<file path="config.mk">
export PLATFORM = ihp-sg13g2
export DESIGN_NAME = alu_issue_ctrl
export DESIGN_NICKNAME = d
export VERILOG_FILES = /design/src/rtl/alu_isa_pkg.sv /design/src/rtl/alu_issue_decode.sv /design/src/rtl/alu_issue_ctrl.sv
export SDC_FILE = /design/constraint.sdc
export NUM_CORES = 2
export LEC_CHECK = 0
export BUFFER_PORTS_ARGS = -buffer_cell sg13g2_buf_2
export CORE_ASPECT_RATIO = 1.4
export CORE_MARGIN = 20
export CORE_UTILIZATION = 45
export DETAILED_ROUTE_END_ITERATION = 10
export GPL_TIMING_DRIVEN = 0
export PLACE_DENSITY_LB_ADDON = 0.05
export SLEW_MARGIN = 20
export SYNTH_ARGS = -nofsm -noshare
export SYNTH_HDL_FRONTEND = slang
export SYNTH_HIERARCHICAL = 1
export SYNTH_SLANG_ARGS = --single-unit
export TNS_END_PERCENT = 50
</file>
<file path="constraint.sdc">
create_clock -name clk -period 1.4 [get_ports clk]
set_input_delay 0.21 -clock clk [delete_from_list [all_inputs] [get_ports clk]]
set_output_delay 0.21 -clock clk [all_outputs]
set_load 0.05 [all_outputs]
</file>
<file path="src/rtl/alu_isa_pkg.sv">
// Shared ISA definitions for the ALU issue controller: instruction field
// positions, opcode/funct encodings, FSM state and immediate-extension kinds.
package alu_isa_pkg;

  localparam int unsigned XLen   = 32;
  localparam int unsigned RegCnt = 32;
  localparam int unsigned RegAw  = 5;

  // Instruction field positions
  localparam int unsigned OpcMsb   = 31;
  localparam int unsigned OpcLsb   = 26;
  localparam int unsigned RsMsb    = 25;
  localparam int unsigned RsLsb    = 21;
  localparam int unsigned RtMsb    = 20;
  localparam int unsigned RtLsb    = 16;
  localparam int unsigned RdMsb    = 15;
  localparam int unsigned RdLsb    = 11;
  localparam int unsigned ImmMsb   = 15;
  localparam int unsigned ImmLsb   = 0;
  localparam int unsigned FunctMsb = 5;
  localparam int unsigned FunctLsb = 0;

  // Opcodes
  localparam logic [5:0] OpRtype = 6'b000000;
  localparam logic [5:0] OpAddi  = 6'b001000;
  localparam logic [5:0] OpSubi  = 6'b001001;
  localparam logic [5:0] OpAndi  = 6'b010000;
  localparam logic [5:0] OpOri   = 6'b010001;
  localparam logic [5:0] OpXori  = 6'b010010;
  localparam logic [5:0] OpSlli  = 6'b011000;
  localparam logic [5:0] OpSrli  = 6'b011001;
  localparam logic [5:0] OpSrai  = 6'b011010;
  localparam logic [5:0] OpLui   = 6'b110000;

  // R-type funct codes
  localparam logic [5:0] FnAdd     = 6'b001000;
  localparam logic [5:0] FnSub     = 6'b001001;
  localparam logic [5:0] FnInc     = 6'b001010;
  localparam logic [5:0] FnDec     = 6'b001011;
  localparam logic [5:0] FnSlt     = 6'b001100;
  localparam logic [5:0] FnSgt     = 6'b001101;
  localparam logic [5:0] FnLogicLo = 6'b010000;
  localparam logic [5:0] FnLogicHi = 6'b010100;
  localparam logic [5:0] FnSll     = 6'b011001;
  localparam logic [5:0] FnSrl     = 6'b011010;
  localparam logic [5:0] FnSra     = 6'b011011;
  localparam logic [5:0] FnHam     = 6'b101000;
  localparam logic [5:0] FnMove    = 6'b110000;
  localparam logic [5:0] FnCmov    = 6'b110001;

  typedef enum logic [1:0] {
    StIdle,
    StDecode,
    StExec,
    StWb
  } state_e;

  typedef enum logic [1:0] {
    ExtSext,
    ExtZext,
    ExtLui
  } ext_kind_e;

  typedef enum logic {
    DestRd,
    DestRt
  } dest_sel_e;

  // LUI presents the raw immediate; the ALU itself moves it to the upper half.
  function automatic logic [XLen-1:0] extend_imm(input ext_kind_e kind, input logic [15:0] imm);
    logic [XLen-1:0] ext;
    unique case (kind)
      ExtSext: ext = {{16{imm[15]}}, imm};
      ExtZext: ext = {16'h0000, imm};
      ExtLui:  ext = {16'h0000, imm};
      default: ext = {16'h0000, imm};
    endcase
    return ext;
  endfunction

  // Add/sub class: the only operations whose overflow flag is meaningful.
  function automatic logic is_arith(input logic rtype, input logic [5:0] opcode,
                                    input logic [5:0] funct);
    logic arith;
    if (rtype) begin
      arith = funct inside {[FnAdd:FnDec]};
    end else begin
      arith = opcode inside {OpAddi, OpSubi};
    end
    return arith;
  endfunction

endpackage

</file>
<file path="src/rtl/alu_issue_decode.sv">
// Combinational decode: legality of opcode/funct, R/I format, immediate
// extension kind and destination-field select.
module alu_issue_decode
  import alu_isa_pkg::*;
(
  input  logic [5:0] opcode,
  input  logic [5:0] funct,
  output logic       legal,
  output logic       is_rtype,
  output ext_kind_e  ext_kind,
  output dest_sel_e  dest_sel
);

  // Classify the instruction; anything not listed is illegal.
  always_comb begin
    legal    = 1'b0;
    is_rtype = (opcode == OpRtype);
    ext_kind = ExtZext;
    dest_sel = DestRt;
    if (is_rtype) begin
      dest_sel = DestRd;
      legal    = funct inside {[FnAdd:FnSgt], [FnLogicLo:FnLogicHi], [FnSll:FnSra],
                               FnHam, FnMove, FnCmov};
    end else begin
      unique case (opcode)
        OpAddi, OpSubi: begin
          legal    = 1'b1;
          ext_kind = ExtSext;
        end
        OpAndi, OpOri, OpXori, OpSlli, OpSrli, OpSrai: begin
          legal    = 1'b1;
          ext_kind = ExtZext;
        end
        OpLui: begin
          legal    = 1'b1;
          ext_kind = ExtLui;
        end
        default: begin
          legal = 1'b0;
        end
      endcase
    end
  end

endmodule

</file>
<file path="src/rtl/alu_issue_ctrl.sv">
// Issue/writeback controller for the combinational 32-bit ALU.
// Four-state FSM (IDLE, DECODE, EXEC, WB), one instruction per four cycles,
// with an internal 32x32 register file (r0 hard-wired to zero).
// Optional feature: define ALU_ISSUE_OVF_TRAP_EN to suppress the register
// write of an overflowing add/sub-class op and raise a sticky ovf_trap.
module alu_issue_ctrl
  import alu_isa_pkg::*;
(
  input  logic        clk,
  input  logic        rst_n,
  input  logic        instr_valid,
  input  logic [31:0] instr,
  output logic        instr_ready,
  output logic [31:0] alu_rs1,
  output logic [31:0] alu_rs2,
  output logic [5:0]  alu_opcode,
  output logic [5:0]  alu_funct,
  input  logic [31:0] alu_result,
  input  logic        alu_zero,
  input  logic        alu_ovf,
  output logic        done,
  output logic [4:0]  wb_addr,
  output logic [31:0] wb_data,
  output logic        zero_flag,
  output logic        illegal,
  output logic        ovf_trap
);

  state_e            state_q;
  logic [31:0]       instr_q;
  logic [XLen-1:0]   regs_q [RegCnt];
  logic [RegAw-1:0]  dest_q;
  logic              legal_q;
  logic              arith_q;
  logic              wr_en_q;

  logic [5:0]        opc;
  logic [5:0]        funct;
  logic [RegAw-1:0]  rs;
  logic [RegAw-1:0]  rt;
  logic [RegAw-1:0]  rd;
  logic [15:0]       imm;
  logic [XLen-1:0]   rs_val;
  logic [XLen-1:0]   rt_val;
  logic              trap_hit;

  logic              dec_legal;
  logic              dec_is_rtype;
  ext_kind_e         dec_ext;
  dest_sel_e         dec_dest;

  assign opc   = instr_q[OpcMsb:OpcLsb];
  assign funct = instr_q[FunctMsb:FunctLsb];
  assign rs    = instr_q[RsMsb:RsLsb];
  assign rt    = instr_q[RtMsb:RtLsb];
  assign rd    = instr_q[RdMsb:RdLsb];
  assign imm   = instr_q[ImmMsb:ImmLsb];

  // r0 reads as zero regardless of storage contents.
  assign rs_val = (rs == '0) ? '0 : regs_q[rs];
  assign rt_val = (rt == '0) ? '0 : regs_q[rt];

  assign instr_ready = (state_q == StIdle);

  alu_issue_decode u_decode (
    .opcode   (opc),
    .funct    (funct),
    .legal    (dec_legal),
    .is_rtype (dec_is_rtype),
    .ext_kind (dec_ext),
    .dest_sel (dec_dest)
  );

`ifdef ALU_ISSUE_OVF_TRAP_EN
  assign trap_hit = arith_q & alu_ovf;
`else
  assign trap_hit = 1'b0;
  assign ovf_trap = 1'b0;
  logic unused_ovf;
  assign unused_ovf = alu_ovf ^ arith_q;
`endif

  // Main FSM with registered ALU operands and writeback/status outputs.
  always_ff @(posedge clk or negedge rst_n) begin
    if (!rst_n) begin
      state_q    <= StIdle;
      instr_q    <= '0;
      alu_rs1    <= '0;
      alu_rs2    <= '0;
      alu_opcode <= '0;
      alu_funct  <= '0;
      dest_q     <= '0;
      legal_q    <= 1'b0;
      arith_q    <= 1'b0;
      wr_en_q    <= 1'b0;
      done       <= 1'b0;
      illegal    <= 1'b0;
      wb_addr    <= '0;
      wb_data    <= '0;
      zero_flag  <= 1'b0;
`ifdef ALU_ISSUE_OVF_TRAP_EN
      ovf_trap   <= 1'b0;
`endif
    end else begin
      done    <= 1'b0;
      illegal <= 1'b0;
      unique case (state_q)
        StIdle: begin
          wr_en_q <= 1'b0;
          if (instr_valid) begin
            instr_q <= instr;
            state_q <= StDecode;
          end
        end
        StDecode: begin
          alu_rs1    <= rs_val;
          alu_rs2    <= dec_is_rtype ? rt_val : extend_imm(dec_ext, imm);
          alu_opcode <= opc;
          alu_funct  <= dec_is_rtype ? funct : 6'b000000;
          dest_q     <= (dec_dest == DestRd) ? rd : rt;
          legal_q    <= dec_legal;
          arith_q    <= is_arith(dec_is_rtype, opc, funct);
          // Raised here so the pulse coincides with the EXEC cycle.
          illegal    <= ~dec_legal;
          state_q    <= StExec;
        end
        StExec: begin
          zero_flag <= alu_zero;
          if (legal_q) begin
            done    <= 1'b1;
            wb_addr <= dest_q;
            wb_data <= alu_result;
            wr_en_q <= ~trap_hit;
`ifdef ALU_ISSUE_OVF_TRAP_EN
            if (trap_hit) begin
              ovf_trap <= 1'b1;
            end
`endif
            state_q <= StWb;
          end else begin
            state_q <= StIdle;
          end
        end
        StWb: begin
          state_q <= StIdle;
        end
        default: begin
          state_q <= StIdle;
        end
      endcase
    end
  end

  // Register file: committed at the end of WB so a reset during WB drops it.
  always_ff @(posedge clk or negedge rst_n) begin
    if (!rst_n) begin
      for (int i = 0; i < int'(RegCnt); i++) begin
        regs_q[i] <= '0;
      end
    end else if ((state_q == StWb) && wr_en_q && (wb_addr != '0)) begin
      regs_q[wb_addr] <= wb_data;
    end
  end

  // done and illegal are mutually exclusive by construction.
  a_done_illegal_excl: assert property (@(posedge clk) disable iff (!rst_n)
    !(done && illegal));

  // Ready is only ever seen outside the pipeline stages.
  a_ready_idle: assert property (@(posedge clk) disable iff (!rst_n)
    done |-> !instr_ready);

endmodule

</file>
==> metrics.yaml <==
crit_path_end_kind: "register"
cap_violations: 0
fp-row-count: 155
insertion_delay_ns: 0.45
critical_path_class: "register to register"
post-route-min-period_ns: 2.21
overflow: 0
syn_to_final_growth_pct: 30.3
numPortBuffers: 184
cts_buffers: 193
whs_ns: 0.254
status: "finished with violations"
tritoncts: "done"
clockBufferDepth: 4
dieArea_mm2: 0.290
cp_num_buf_inv: 8
grt_pass1_wl_mm: 604
ant_nets: 0
worstMarginPinSlew_ns: 0.693
ys_seq_area_share_pct: 50.4
vias: 50885
fin_crit_sh_pct: 158
violations: "fanout limit, setup timing"
yosysWarnings: 4
cts_max_level: 5
hold_class: "input port to register"
avgViaCountPerCell: 8.89
first_pass_iters: 7
required_ns: 1.71
grt.total_usage_pct: 20.9
slowest_stage: "buf_1"
ys_top_cells_by_count: "1,191 x mux2_1, 1,149 x dfrbpq_1, 449 x mux4_1"
hpwlAfterDp_mm: 375
rsz0062_at_grt: "yes"
place_area_mm2: 0.118
boundaryPins: 187
initial_core_util_pct: 45.3
drt_iter0_markers: 6820
synth.area.top_cells: "dfrbpq_1 50%, mux2_1 19%, mux4_1 15%"
synth_most_common_cell: "mux2_1"
final-instance-count-excl-fill: 5723
max_slew_margin_pct: 72.4
cts_root_buf: "buf_16"
syn_area_per_cell_um2: 26.1
fmax_mhz: 452
nWellTaps: 0
yosys.area.top_type: "dfrbpq_1"
worstPathCellList: "buf_8, buf_4, buf_1, or3_1, o21ai_1, buf_8, buf_16, buf_1, o21ai_1, buf_8, buf_8, nor3_2, nor4_1"
crit_path_max_incr_delay_ns: 0.39
netlist_area_mm2: 0.112
grt_max_degree: 17
wl_mm: 485
hold_viol_final: 0
fp.dieH_um: 629
cp-start-kind: "register"
nets: 5774
gp_congestion: 0.554
yosysUniqueCellTypes: 38
ys.flop_type: "dfrbpq_1"
final_area_mm2: 0.145
fin_setup_tns_ns: -286.69
clock-sinks: 1149
drive_above_1_share_pct: 24.5
grt_pass1_vias: 46881
skew_ns: 0.0196
powerDensity_mw_per_mm2: 1110
grt_antenna_before_repair: 9
post-route-util_pct: 59.0
crit_top_cell: "buf_8"
ir_drop_mv: 22.1
routedWlPerCell_um: 84.7
p_leak_nw: 7850
arrival_ns: 2.52
drv_fanout: 2
ys_ff_latch: 1149
clkTransAtPathRegs_ns: 0.03
finalSetupViolCount: 1462
finalWorstSetupSlack_ns: -0.813
die_w_um: 461
cp_top_family: "buffers and inverters"
syn_inst: 4281
finalMaxSlewViolations: 0
synth_top_area_share_pct: 50.4
fp.coreArea_mm2: 0.246
drc: 0
critical_path.max_fanout: 5
syn_nets: 4350
place_inst: 5063
cells by family (layout without fill, tap and decap cells):
kind of cell	Yosys count	in the layout	synth area share [%]
mux	1640	1640	34.7
flops	1149	1149	50.4
simple gates	571	571	4.37
buf+inv	548	1987	6.92
compound gates	372	372	3.56
other cells	1	4	0.00650
tightest hold or removal path, cell delays in order:
cell	delay, ns
buf_2	0.05
nand2_1	0.07
buf_1	0.17
mux2_1	0.15
state kept, by name, indices dropped and copies added, names as in the netlist, 6 cells and up:
register	count
alu_opcode	6
instr_q	32
alu_funct	6
alu_rs2	32
wb_data	32
regs_q	992
alu_rs1	32
cells in the final DEF, fill, tap and decap left out, types with 22 or more instances in the layout:
cell type / netlist / routed
buf_4: 116 / 127
o21ai_1: 125 / 125
a221oi_1: 70 / 70
nand2_2: 2 / 22
nor2_1: 144 / 109
buf_2: 65 / 277
nand3_1: 52 / 52
nor2_2: 15 / 50
buf_1: 161 / 651
mux2_1: 1191 / 1181
a21oi_1: 68 / 45
inv_1: 37 / 34
a22oi_1: 97 / 97
mux4_1: 449 / 449
nor3_1: 42 / 25
dlygate4sd3_1: 0 / 65
buf_8: 163 / 325
nand2b_1: 63 / 63
nor2b_1: 34 / 30
nand2_1: 136 / 116
dfrbpq_1: 1149 / 1136
buf_16: 5 / 504
a21oi_2: 1 / 24
metrics by stage:
stage | worst slack [ns] | power (W)
2_1_floorplan | 0.0914 | 0.0805
3_3_place_gp | -14.73 | 0.104
3_5_place_dp | -2.92 | 0.108
4_1_cts | -0.785 | 0.157
5_1_grt | -0.803 | 0.163
6_report | -0.813 | 0.161
area by class of cell:
class | instances | area [um^2]
tie | 1 | 7.26
inverter | 38 | 218
fill | 11332 | 101000
clock buffer | 210 | 9500
sequential | 1149 | 56300
buffer | 495 | 10600
timing repair buffer | 1244 | 20600
antenna | 3 | 16.3
multi-input combinational | 2583 | 48200
layer usage:
layer / global-route usage [%] / vias up / routed length, um
Metal2: 47.4 / 26120 / 208000
Metal5: 0.256 / - / 3710
Metal1: - / 20423 / -
Metal3: 30.3 / 4125 / 195000
Metal4: 8.26 / 217 / 77800
where the power goes:
group          internal (W)  switching (W)
logic                0.0383         0.0400
clock network        0.0218         0.0114
registers            0.0483        0.00151
final timing paths:
kind	startpoint	to	slack [ns]	cells after the start
max	instr_q[16]	alu_rs2[26]	-0.81	13
min	instr_valid	instr_q[31]	0.25	4
max reg2reg	instr_q[16]	alu_rs2[26]	-0.81	13
min reg2reg	dest_q[0]	dest_q[0]	0.29	2
max in group asynchronous	rst_n	regs_q[188]	-0.52	7
min in group asynchronous	rst_n	regs_q[436]	0.88	4
repair_timing:
action | in CTS | in global routing
pin swaps | 165 | 80
setup buffers | 297 | 109
endpoints found under the setup margin | 1535 | 1660
gates resized for setup | 1279 | 270
hold buffers | 65 | 0
endpoints found under the hold margin | 65 | 0
Note: power is estimated with default switching activity, not from simulation.
